## src/rtl/param_divider_if.sv

```systemverilog
// Operand/result handshake bundle for param_divider.
// When DIV_SIGNED_EN is defined the bundle also carries the in_signed select.
interface param_divider_if #(
  parameter int W = 8
);
  logic         in_valid;
  logic         in_ready;
  logic [W-1:0] dividend;
  logic [W-1:0] divisor;
`ifdef DIV_SIGNED_EN
  logic         in_signed;
`endif
  logic         out_valid;
  logic         out_ready;
  logic [W-1:0] quotient;
  logic [W-1:0] remainder;
  logic         div_by_zero;

  // Producer/consumer side of the divider.
  modport master (
    output in_valid,
    input  in_ready,
    output dividend,
    output divisor,
`ifdef DIV_SIGNED_EN
    output in_signed,
`endif
    input  out_valid,
    output out_ready,
    input  quotient,
    input  remainder,
    input  div_by_zero
  );

  // Divider side.
  modport slave (
    input  in_valid,
    output in_ready,
    input  dividend,
    input  divisor,
`ifdef DIV_SIGNED_EN
    input  in_signed,
`endif
    output out_valid,
    input  out_ready,
    output quotient,
    output remainder,
    output div_by_zero
  );
endinterface

```

## src/rtl/param_divider.sv

```systemverilog
// Sequential restoring divider, one quotient bit per clock, valid/ready on
// both sides. A zero divisor skips the iteration and reports div_by_zero.
// Optional signed mode is built only when DIV_SIGNED_EN is defined; the core
// always divides magnitudes and the signs are applied on the way into DONE.
//
// state | meaning
// IDLE  | in_ready high, waiting for operands
// CALC  | shifting in one quotient bit per cycle, W cycles total
// DONE  | result held with out_valid high until out_ready
module param_divider #(
  parameter  int W  = 8,
  localparam int CW = $clog2(W + 1)
) (
  input  logic           clk,
  input  logic           rst,
  param_divider_if.slave bus
);

  typedef enum logic [1:0] {
    S_IDLE = 2'd0,
    S_CALC = 2'd1,
    S_DONE = 2'd2
  } state_t;

  state_t        state_q, state_d;
  logic [W-1:0]  prem_q, prem_d;
  logic [W-1:0]  shf_q, shf_d;
  logic [W-1:0]  dvsr_q, dvsr_d;
  logic [CW-1:0] cnt_q, cnt_d;
  logic [W-1:0]  quot_q, quot_d;
  logic [W-1:0]  remd_q, remd_d;
  logic          dbz_q, dbz_d;

  logic [W:0]    shifted;
  logic          ge;
  logic [W-1:0]  prem_next;
  logic [W-1:0]  quot_next;
  logic [W-1:0]  quot_fix;
  logic [W-1:0]  rem_fix;
  logic [W-1:0]  dvd_mag;
  logic [W-1:0]  dsr_mag;

  // One restoring step. The compare is W+1 bits wide so a divisor with its
  // MSB set is handled; when ge holds the true difference is below the
  // divisor, so its low W bits are exact.
  assign shifted   = {prem_q, shf_q[W-1]};
  assign ge        = (shifted >= {1'b0, dvsr_q});
  assign prem_next = ge ? (shifted[W-1:0] - dvsr_q) : shifted[W-1:0];
  assign quot_next = {shf_q[W-2:0], ge};

`ifdef DIV_SIGNED_EN
  logic neg_quot_q, neg_quot_d;
  logic neg_rem_q, neg_rem_d;
  logic dvd_neg, dsr_neg;

  assign dvd_neg  = bus.in_signed & bus.dividend[W-1];
  assign dsr_neg  = bus.in_signed & bus.divisor[W-1];
  assign dvd_mag  = dvd_neg ? (~bus.dividend + 1'b1) : bus.dividend;
  assign dsr_mag  = dsr_neg ? (~bus.divisor + 1'b1) : bus.divisor;
  // -2^(W-1) / -1 yields magnitude 2^(W-1), which reads back as -2^(W-1).
  assign quot_fix = neg_quot_q ? (~quot_next + 1'b1) : quot_next;
  assign rem_fix  = neg_rem_q ? (~prem_next + 1'b1) : prem_next;

  // Sign flags captured at acceptance, held through CALC.
  always_ff @(posedge clk or posedge rst) begin
    if (rst) begin
      neg_quot_q <= 1'b0;
      neg_rem_q  <= 1'b0;
    end else begin
      neg_quot_q <= neg_quot_d;
      neg_rem_q  <= neg_rem_d;
    end
  end

  // Sign flags load only on a non-zero-divisor acceptance.
  always_comb begin
    neg_quot_d = neg_quot_q;
    neg_rem_d  = neg_rem_q;
    if (state_q == S_IDLE && bus.in_valid && bus.divisor != '0) begin
      neg_quot_d = dvd_neg ^ dsr_neg;
      neg_rem_d  = dvd_neg;
    end
  end
`else
  assign dvd_mag  = bus.dividend;
  assign dsr_mag  = bus.divisor;
  assign quot_fix = quot_next;
  assign rem_fix  = prem_next;
`endif

  // State and datapath registers; reset discards any in-flight operation.
  always_ff @(posedge clk or posedge rst) begin
    if (rst) begin
      state_q <= S_IDLE;
      prem_q  <= '0;
      shf_q   <= '0;
      dvsr_q  <= '0;
      cnt_q   <= '0;
      quot_q  <= '0;
      remd_q  <= '0;
      dbz_q   <= 1'b0;
    end else begin
      state_q <= state_d;
      prem_q  <= prem_d;
      shf_q   <= shf_d;
      dvsr_q  <= dvsr_d;
      cnt_q   <= cnt_d;
      quot_q  <= quot_d;
      remd_q  <= remd_d;
      dbz_q   <= dbz_d;
    end
  end

  // Next-state and datapath update.
  always_comb begin
    state_d = state_q;
    prem_d  = prem_q;
    shf_d   = shf_q;
    dvsr_d  = dvsr_q;
    cnt_d   = cnt_q;
    quot_d  = quot_q;
    remd_d  = remd_q;
    dbz_d   = dbz_q;
    unique case (state_q)
      S_IDLE: begin
        if (bus.in_valid) begin
          if (bus.divisor == '0) begin
            quot_d  = '1;
            remd_d  = bus.dividend;
            dbz_d   = 1'b1;
            state_d = S_DONE;
          end else begin
            prem_d  = '0;
            shf_d   = dvd_mag;
            dvsr_d  = dsr_mag;
            cnt_d   = CW'(W);
            dbz_d   = 1'b0;
            state_d = S_CALC;
          end
        end
      end
      S_CALC: begin
        prem_d = prem_next;
        shf_d  = quot_next;
        cnt_d  = cnt_q - CW'(1);
        if (cnt_q == CW'(1)) begin
          quot_d  = quot_fix;
          remd_d  = rem_fix;
          state_d = S_DONE;
        end
      end
      S_DONE: begin
        if (bus.out_ready) begin
          state_d = S_IDLE;
        end
      end
      default: state_d = S_IDLE;
    endcase
  end

  assign bus.in_ready    = (state_q == S_IDLE);
  assign bus.out_valid   = (state_q == S_DONE);
  assign bus.quotient    = quot_q;
  assign bus.remainder   = remd_q;
  assign bus.div_by_zero = dbz_q;

endmodule

```

## src/flat_wrapper.sv

```systemverilog
// flat-port wrapper written by rule: the top's interface ports become plain ports
module param_divider_flat 
#(
  parameter  int W  = 8,
  localparam int CW = $clog2(W + 1)
)
  (clk, rst, bus_in_valid, bus_in_ready, bus_dividend, bus_divisor, bus_out_valid, bus_out_ready, bus_quotient, bus_remainder, bus_div_by_zero);
  param_divider_if #(.W(W)) bus_i ();
  input  logic clk;
  input  logic rst;
  input wire logic [$bits(bus_i.in_valid)-1:0] bus_in_valid;
  output wire logic [$bits(bus_i.in_ready)-1:0] bus_in_ready;
  input wire logic [$bits(bus_i.dividend)-1:0] bus_dividend;
  input wire logic [$bits(bus_i.divisor)-1:0] bus_divisor;
  output wire logic [$bits(bus_i.out_valid)-1:0] bus_out_valid;
  input wire logic [$bits(bus_i.out_ready)-1:0] bus_out_ready;
  output wire logic [$bits(bus_i.quotient)-1:0] bus_quotient;
  output wire logic [$bits(bus_i.remainder)-1:0] bus_remainder;
  output wire logic [$bits(bus_i.div_by_zero)-1:0] bus_div_by_zero;
  assign bus_i.in_valid = bus_in_valid;
  assign bus_in_ready = bus_i.in_ready;
  assign bus_i.dividend = bus_dividend;
  assign bus_i.divisor = bus_divisor;
  assign bus_out_valid = bus_i.out_valid;
  assign bus_i.out_ready = bus_out_ready;
  assign bus_quotient = bus_i.quotient;
  assign bus_remainder = bus_i.remainder;
  assign bus_div_by_zero = bus_i.div_by_zero;
  param_divider #(.W(W)) u_core (.clk(clk), .rst(rst), .bus(bus_i));
endmodule
```

## config.mk

```make
export PLATFORM = ihp-sg13g2
export DESIGN_NAME = param_divider_flat
export DESIGN_NICKNAME = d
export VERILOG_FILES = /design/src/rtl/param_divider_if.sv /design/src/rtl/param_divider.sv /design/src/flat_wrapper.sv
export SDC_FILE = /design/constraint.sdc
export NUM_CORES = 1
export LEC_CHECK = 0
export ABC_AREA = 1
export BUFFER_PORTS_ARGS = -buffer_cell sg13g2_buf_2
export CAP_MARGIN = 20
export CORE_MARGIN = 35
export CORE_UTILIZATION = 45
export CTS_BUF_LIST = sg13g2_buf_4
export DETAILED_ROUTE_END_ITERATION = 6
export PLACE_DENSITY = 0.66
export SLEW_MARGIN = 20
export SYNTH_ARGS = -nofsm -noshare
export SYNTH_HDL_FRONTEND = slang
export SYNTH_SLANG_ARGS = --single-unit
```

## constraint.sdc

```tcl
create_clock -name clk -period 1.29 [get_ports clk]
set_input_delay 0 -clock clk [delete_from_list [all_inputs] [get_ports clk]]
set_output_delay 0 -clock clk [all_outputs]
set_load 0.05 [all_outputs]
```

; ---- Word level (Yosys, flattened, before mapping)
; Index checks and enable logic that the tools add are counted.
[totals]
reg_bits = 47
inputBits = 20
out_inout_bits = 19
[op_classes]
n_addsub = 2
n_lt_le_gt_ge = 1
n_eq_ne = 8
muxes = 24
bitwise = 1
reduce_logical = 8
[op_table]
columns = operator, count
row1 = 8-bit two-way mux, 11
row2 = 8-bit case mux with 2 select lines, 4
row3 = 9-bit by 8-bit >= comparator with 1-bit output, 1
row4 = 3-bit AND reduction, 3
row5 = 8-bit zero test, 1
row6 = 2-bit two-way mux, 4
row7 = 4-bit two-way mux, 2
row8 = 4-bit case mux with 2 select lines, 1
row9 = 8-bit subtractor, 1
row10 = 2-bit by 1-bit inequality test with 1-bit output (second input constant), 3
row11 = 2-bit case mux with 3 select lines, 1
row12 = 4-bit by 1-bit equality test with 1-bit output (second input constant), 1
row13 = 2-bit inequality test (second input constant), 2
row14 = 4-bit AND reduction, 1
row15 = 4-bit by 1-bit subtractor with 4-bit output (second input constant), 1
row16 = 2-bit by 1-bit equality test with 1-bit output (second input constant), 1
row17 = 2-bit equality test (second input constant), 1
row18 = 2-bit zero test, 1
row19 = 2-bit AND reduction, 1
row20 = 2-bit nonzero test, 1
row21 = 1-bit two-way mux, 1
row22 = 1-bit inverter, 1

; ---- Longest topological paths before layout
; Gate-level depths: netlist (run 1).
[depth]
word_depth = 4
ltp_mapped = 17
depth_no_buf = 17

; ---- Worst setup path before layout (run 1)
; Ideal clock, no wire load.
[synth_path]
path_type = reg-to-reg
from = register u_core.state_q[1]
to = register u_core.dvsr_q[0]
setup_ps = 130
t_arrival_ps = 1310
required_ps = 1160
path_slack_ps = -149
path_stages_with_launch = 7
path_buffers = 1
period_less_slack_ps = 1439
cell_sequence = dfrbpq_1 nor2_1 nand2_1 nor2_1 buf_1 nand2_1 o21ai_1
[synth_via]
elab_chain_cells = 2
[synth_lines]
columns = item, line_no
row1 = "start, declared", param_divider.sv:25  ; state_t state_q, state_d;
row2 = "start signal, assigned", param_divider.sv:103  ; state_q <= state_d;
row3 = 2-bit zero test, --
row4 = via bus_in_ready, flat_wrapper.sv:12  ; output wire logic [$bits(bus_i.in_ready)-1:0] bus_in_ready;
row5 = 3-bit AND reduction (no source line), --
row6 = "end signal, assigned", param_divider.sv:106  ; dvsr_q <= dvsr_d;
row7 = "end, declared", param_divider.sv:28  ; logic [W-1:0] dvsr_q, dvsr_d;
; The timed path passes the listed nets, and every way through them passes these cells.
; A chain may end at the register's enable or synchronous reset.

; ---- Worst setup path in the final report (run 1)
[layout_path]
from = register u_core.dvsr_q[1]
to = register u_core.remd_q[3], in the netlist u_core.bus.remainder[3]
[layout_via]
elab_chain_cells = 4
[layout_lines]
columns = item, line_no
row1 = 8-bit subtractor / 9-bit by 8-bit >= comparator with 1-bit output (equally long branches), "param_divider.sv:48, param_divider.sv:47"
row2 = 8-bit two-way mux *, param_divider.sv:48  ; assign prem_next = ge ? (shifted[W-1:0] - dvsr_q) : shifted[W-1:0];
row3 = 8-bit two-way mux *, param_divider.sv:146  ; if (cnt_q == CW'(1)) begin
row4 = 8-bit case mux with 2 select lines *, param_divider.sv:124  ; unique case (state_q)
row5 = "end signal, assigned", param_divider.sv:109  ; remd_q <= remd_d;
row6 = "end, declared", param_divider.sv:31  ; logic [W-1:0] remd_q, remd_d;
; Every way passes the cells marked *; elsewhere a longest branch is shown, timed or not. The select of a mux whose other input is x is not followed.

==> results.cfg, run 1 <==
[routing]
vias = 2239
wl_metal2_mm = 5.28
drc = 0
finalWirelength_mm = 9.34
wl_metal4_microns = 372
drtIter0Drc = 134
dr.pass1.iters = 4
vias_per_cell = 5.32
metal3WireLength_mm = 3.69
dr.max_layer_used = Metal4
wl_per_cell_microns = 22.2
antenna_left = 0

[run_status]
outcome = complete, but fails checks
violations = negative setup slack

[min_path]
holdCritPathClass = in2reg

[floorplanning]
start_util_pct = 46.5
die_w_microns = 168
core_sq_um = 9210
die_h_microns = 168
rows = 25
design.die.area_sq_um = 28100
tap_cells = 0
io_pins = 39

[power]
power_frac_seq_pct = 42.8
p_per_area_nw_per_um2 = 1290
p_total_w = 0.00735
peakVddDrop_mv = 13.2
p_leak_nw = 255
p_switching_w = 0.00266
swShare_pct = 36.2
internal_power_w = 0.00469
p_clk_share_pct = 8.3
comb_power_share_pct = 48.9

[synth]
syn_avg_cell_area_sq_um = 15.4
synth_compound_area_share_pct = 12.6
ys.warnings.count = 1
synth_comb_area_leader = simple AND/OR/NAND/NOR gates
synth_cell_types = 22
ys_seq_area_share_pct = 53.7
yosys.area_share.simple_pct = 24.4
synth.area.mux_share_pct = 0.847
synth-xor-area-share_pct = 3.39
ys_seq_elements = 47
syn_nets = 299
postSynthCellCount = 279
syn_area_sq_um = 4280
ys.flop_type = dfrbpq_1

[sta]
drv_fanout = 0
clock-skew-final_ps = 3.52
period_share_pct = 116
min_period_ps = 1500
rsz0062_at_grt = yes
fin_ws_ps = -208
relSlewSlack_pct = 91.3
fmax_ghz = 0.668
worst_pin_slew_ps = 219
drv_slew = 0
setup_viol = 18
hold_viol_final = 0

[layout]
nNetsFinal = 436
stdcell_count = 421
num-fill-cells = 485
syn_to_final_growth_pct = 33.0
layout-drive-gt1-share_pct = 23.0
antennaDiodeCount = 0
final_cell_area_sq_um = 5700
final_core_util_pct = 61.9

[global_routing]
grt_pass1_vias = 2306
grt_max_degree = 9
groute.usage.overall_pct = 4.43
grt_pass1_wl_mm = 14.3
antenna_found_initial = 0
gr-total-overflow = 0

[placed_design]
gp_congestion = 0.484
post-place-ws_ps = -219
hpwl_mm = 7.05
portBuffers = 38
post_dp_cell_area_sq_um = 5030
dpl.cell_count = 369

[critical_path]
cp.arrival_ps = 1620
endpoint_kind = flop
worstPathRequired_ps = 1410
path_max_fanout = 3
start_kind = flop
path_class = reg2reg

[clock_network]
cts_buffers = 9
cts.root.buffer_cell = buf_4
clk_latency_ps = 240
path_clk_slew_ps = 50
clock_sinks = 47
cts_tree = built
ctsLongestPathBuffers = 2
h-tree-depth = 3

[flow_run]
maxCapViolCount = 0
==> cell type report <==
class | instances | area [sq um] | area share (%)
Clock buffer | 9 | 131 | 2.29
Clock inverter | 7 | 38.1 | 0.669
Timing Repair Buffer | 134 | 1210 | 21.3
Multi-Input combinational cell | 196 | 1840 | 32.3
Sequential cell | 47 | 2310 | 40.5
Inverter | 28 | 165 | 2.90
==> kinds of logic (layout without fill, tap and decap cells) <==
| group | after synthesis | in the layout |
|---|---|---|
| xor gates and xnor gates | 10 | 10 |
| buffers and inverters | 36 | 178 |
| muxes | 2 | 2 |
| AOI/OAI and AO/OA | 56 | 56 |
| DFF | 47 | 47 |
| and+or+nand+nor | 128 | 128 |
==> synthesized netlist by cell type (2+ instances only) <==
cell,instances,area [sq um]
nand2b_1,6,54.4
inv_1,27,147
a21o_1,7,88.9
dfrbpq_1,47,2300
xor2_1,4,58.1
a21oi_1,25,227
nor2b_1,16,145
mux2_1,2,36.3
nor2_1,23,167
nand3_1,19,172
buf_1,8,58.1
nor2_2,2,21.8
nand2_2,7,76.2
nand2_1,51,370
xnor2_1,6,87.1
o21ai_1,22,200
nor4_1,2,21.8
==> layout by cell type, fill, tap and decap left out, drive strengths merged <==
cell type,n
a21o,7
a21oi,26
a22oi,1
and2,1
buf,132
dfrbpq,47
dlygate4sd3,11
inv,35
mux2,2
nand2,58
nand2b,6
nand3,19
nor2,25
nor2b,16
nor3,1
nor4,2
o21ai,22
xnor2,6
xor2,4
==> per-stage QoR <==
step	hold WS, ps	setup TNS (ps)
finish	52.1	-3050
global route	48.6	-5280
CTS	43.0	-1890
detailed placement	176	-2890
global placement	183	-1690
floorplan	99.4	-603
==> registers in the layout, summed over array words and instances, names as in the netlist <==
| register | count |
|---|---|
| u_core.bus.quotient | 8 |
| u_core.bus.remainder | 8 |
| u_core.dvsr_q | 8 |
| u_core.prem_q | 8 |
| u_core.shf_q | 8 |
| u_core.cnt_q | 4 |
| u_core.state_q | 2 |
| u_core.bus.div_by_zero | 1 |
==> power by group through the flow <==
stage | clock, W | combinational [W] | sequential, W
after CTS | 0.000632 | 0.00346 | 0.00316
after global placement | 0 | 0.00301 | 0.00316
final | 0.000610 | 0.00359 | 0.00315
after detailed placement | 0 | 0.00305 | 0.00318
after global routing | 0.000681 | 0.00394 | 0.00320
after floorplan | 0 | 0.00163 | 0.00356
==> critical path: stages, from the launching register on <==
cell	delay, ps
dfrbpq_1	180
inv_2	40
nor2_2	30
o21ai_1	120
nand2_1	80
nand2_2	50
buf_1	70
buf_1	60
buf_1	60
buf_1	70
buf_1	70
buf_1	70
buf_1	90
xor2_1	170
nand2_2	90
nand3_1	50
nor2b_1	90
==> path summary, 6_finish.rpt <==
check,startpoint,endpoint,slack [ps],cells past startpoint
setup / recovery,u_core.dvsr_q[1],u_core.bus.remainder[3],-210,16
hold / removal,bus_dividend[7],u_core.shf_q[7],50,5
setup reg to reg,u_core.dvsr_q[1],u_core.bus.remainder[3],-210,16
hold reg to reg,u_core.bus.div_by_zero,u_core.bus.div_by_zero,300,2
max in group asynchronous,rst,u_core.shf_q[2],820,4
min in group asynchronous,rst,u_core.bus.quotient[1],90,2
==> layer usage <==
layer | global-route usage (%) | vias to the layer above
Metal1 | - | 1216
Metal2 | 11.9 | 968
Metal3 | 6.42 | 55
Metal4 | 0 | 0
Metal5 | 0 | -
==> repair_timing <==
item | CTS | global route
endpoints found under the hold margin | 13 | 0
pin swaps | 14 | 12
setup endpoints to repair | 18 | 25
hold buffers | 11 | 0
resized for setup | 16 | 12
setup buffers | 26 | 6
Power figures use the tool's default switching activity.
==> run 2, diff against run 1 <==
--- a/config.mk
+++ b/config.mk
@@ -12,7 +12,7 @@
 export CORE_UTILIZATION = 45
 export CTS_BUF_LIST = sg13g2_buf_4
 export DETAILED_ROUTE_END_ITERATION = 6
-export PLACE_DENSITY = 0.66
+export PLACE_DENSITY = 0.64
 export SLEW_MARGIN = 20
 export SYNTH_ARGS = -nofsm -noshare
 export SYNTH_HDL_FRONTEND = slang
==> constraint.sdc (replaced) <==
create_clock -name clk -period 1.4 [get_ports clk]
set_input_delay 0 -clock clk [delete_from_list [all_inputs] [get_ports clk]]
set_output_delay 0 -clock clk [all_outputs]
set_load 0.05 [all_outputs]
==> run 2 against run 1 <==
Net effect:
- critical path depth rose by 2
- fmax is 0.86% higher
- cell area down 4.1%
- total power decreased by 13%
- clock-buffer cell count did not move
- die area stayed put
- the run still ends with negative setup slack unresolved
- sequential share of layout area up 1.7 points
- largest power group unchanged
- first-iteration DRC count shrank 13%
- combinational power shrank 18%
==> results.cfg, run 2 (synthesis gave the netlist of run 1 again) <==
[power]
peakVddDrop_mv = 12.1
swShare_pct = 35.7
comb_power_share_pct = 46.2
p_per_area_nw_per_um2 = 1170
power_frac_seq_pct = 45.6
internal_power_w = 0.00411
p_clk_share_pct = 8.2
p_leak_nw = 264
p_switching_w = 0.00228

[sta]
fmax_ghz = 0.673
setup_viol = 16
period_share_pct = 106
rsz0062_at_grt = yes
drv_slew = 0
min_period_ps = 1480
fin_ws_ps = -84.8
whs_ps = 59.6
worst_pin_slew_ps = 216
drv_fanout = 0
clock-skew-final_ps = 6.26
hold_viol_final = 0
tns_ps = -700
relSlewSlack_pct = 91.4

[critical_path]
cp.arrival_ps = 1590
path_max_fanout = 7
start_kind = flop
endpoint_kind = flop
path_class = reg2reg
worstPathRequired_ps = 1510
rr_worst_depth = 18

[floorplanning]
rows = 25
io_pins = 39
start_util_pct = 46.5
design.die.area_sq_um = 28100
die_w_microns = 168
die_h_microns = 168
tap_cells = 0
core_sq_um = 9210

[placed_design]
post-place-ws_ps = -85.4
gp_congestion = 0.484
portBuffers = 38
hpwl_mm = 6.97
dpl.cell_count = 363

[min_path]
holdCritPathClass = in2reg
holdPathStages = 5

[global_routing]
grt_max_degree = 9
grt_pass1_vias = 2268
antenna_found_initial = 0
grt_pass1_wl_mm = 13.9
groute.usage.overall_pct = 4.36
gr-total-overflow = 0

[layout]
syn_to_final_growth_pct = 27.5
most-common-layout-cells = buf_1 (52), dfrbpq_1 (45), buf_2 (43)
antennaDiodeCount = 0
nNetsFinal = 412
num-fill-cells = 508
layout_commonest_cell = buf_1
ff_latch_area_sq_um = 2310
multi_input_area_sq_um = 1820
layout-drive-gt1-share_pct = 22.5
stdcell_count = 391

[routing]
vias = 2137
vias_per_cell = 5.47
wl_metal4_microns = 299
drc = 0
metal3WireLength_mm = 3.63
antenna_left = 0
dr.pass1.iters = 4
wl_metal2_mm = 4.96
drtIter0Drc = 117
finalWirelength_mm = 8.91
wl_per_cell_microns = 22.8

[clock_network]
cts_buffers = 9
h-tree-depth = 3
cts_tree = built
cts.root.buffer_cell = buf_4
path_clk_slew_ps = 50
clk_latency_ps = 230
ctsLongestPathBuffers = 2
clock_sinks = 47

[run_status]
outcome = complete, but fails checks
violations = negative setup slack

[flow_run]
maxCapViolCount = 0
run 2: cell count changes in the layout (fill, tap and decap cells not counted), sizes merged:
cell,change
inv,-6
buf,-24
run 2: per-stage QoR:
step | utilization (%) | instance area (sq um) | total power [W]
floorplan | - | 4290 | 0.00477
global placement | 54.1 | 4980 | 0.00564
detailed placement | 54.1 | 4980 | 0.00568
CTS | 59.1 | 5440 | 0.00641
global route | 59.3 | 5460 | 0.00682
finish | 59.3 | 5460 | 0.00640
run 2: repair_timing:
item | CTS | global route
resized for setup | 15 | 8
gates cloned | 0 | 0
endpoints found under the hold margin | 13 | 0
endpoints found under the setup margin | 17 | 24
pin swaps | 8 | 7
setup buffers | 8 | 0
hold buffers | 11 | 0
run 2: worst max-delay path, stage by stage, from the launching register on:
cell and delay (ps):
dfrbpq_2 190, inv_2 30, nor2_2 60, o21ai_1 90, nand2_1 60, nand2_2 60
nand2_2 40, nand2_2 60, nand2_2 40, nand2_2 50, nand2_2 30, nand3_1 90
nand3_1 90, nand2_2 80, nor2_2 90, buf_8 100, nand2_2 50, nand3_1 50
nor2b_1 100
run 2: layout make-up:
cell class / count / share of cell area, %
Sequential cell: 47 / 42.2
Multi-Input combinational cell: 196 / 33.4
Timing Repair Buffer: 110 / 18.9
Inverter: 28 / 3.02
Clock buffer: 9 / 2.39
Clock inverter: 1 / 0.0996
run 2: power groups by stage:
stage                     sequential [W]  clock, W  combinational (W)
final                            0.00292  0.000525            0.00295
after CTS                        0.00292  0.000546            0.00294
after global routing             0.00296  0.000590            0.00327
after global placement           0.00292         0            0.00272
after floorplan                  0.00328         0            0.00150
after detailed placement         0.00294         0            0.00274
run 2: worst paths after layout:
check	from	to	slack, ps
worst max-delay path	u_core.dvsr_q[0]	u_core.bus.remainder[1]	-80
worst min-delay path	bus_dividend[2]	u_core.shf_q[2]	60
worst max register to register	u_core.dvsr_q[0]	u_core.bus.remainder[1]	-80
worst min register to register	u_core.bus.div_by_zero	u_core.bus.div_by_zero	300
max in group asynchronous	rst	u_core.dvsr_q[3]	900
min in group asynchronous	rst	u_core.bus.remainder[1]	140
run 2: routing by layer:
layer   up-vias  track usage [%]  share of wire [%]
Metal1     1165                -                  -
Metal2      943             11.4                 56
Metal3       27             6.49                 41
Metal4        2            0.124                3.4
Metal5        -                0               0.15
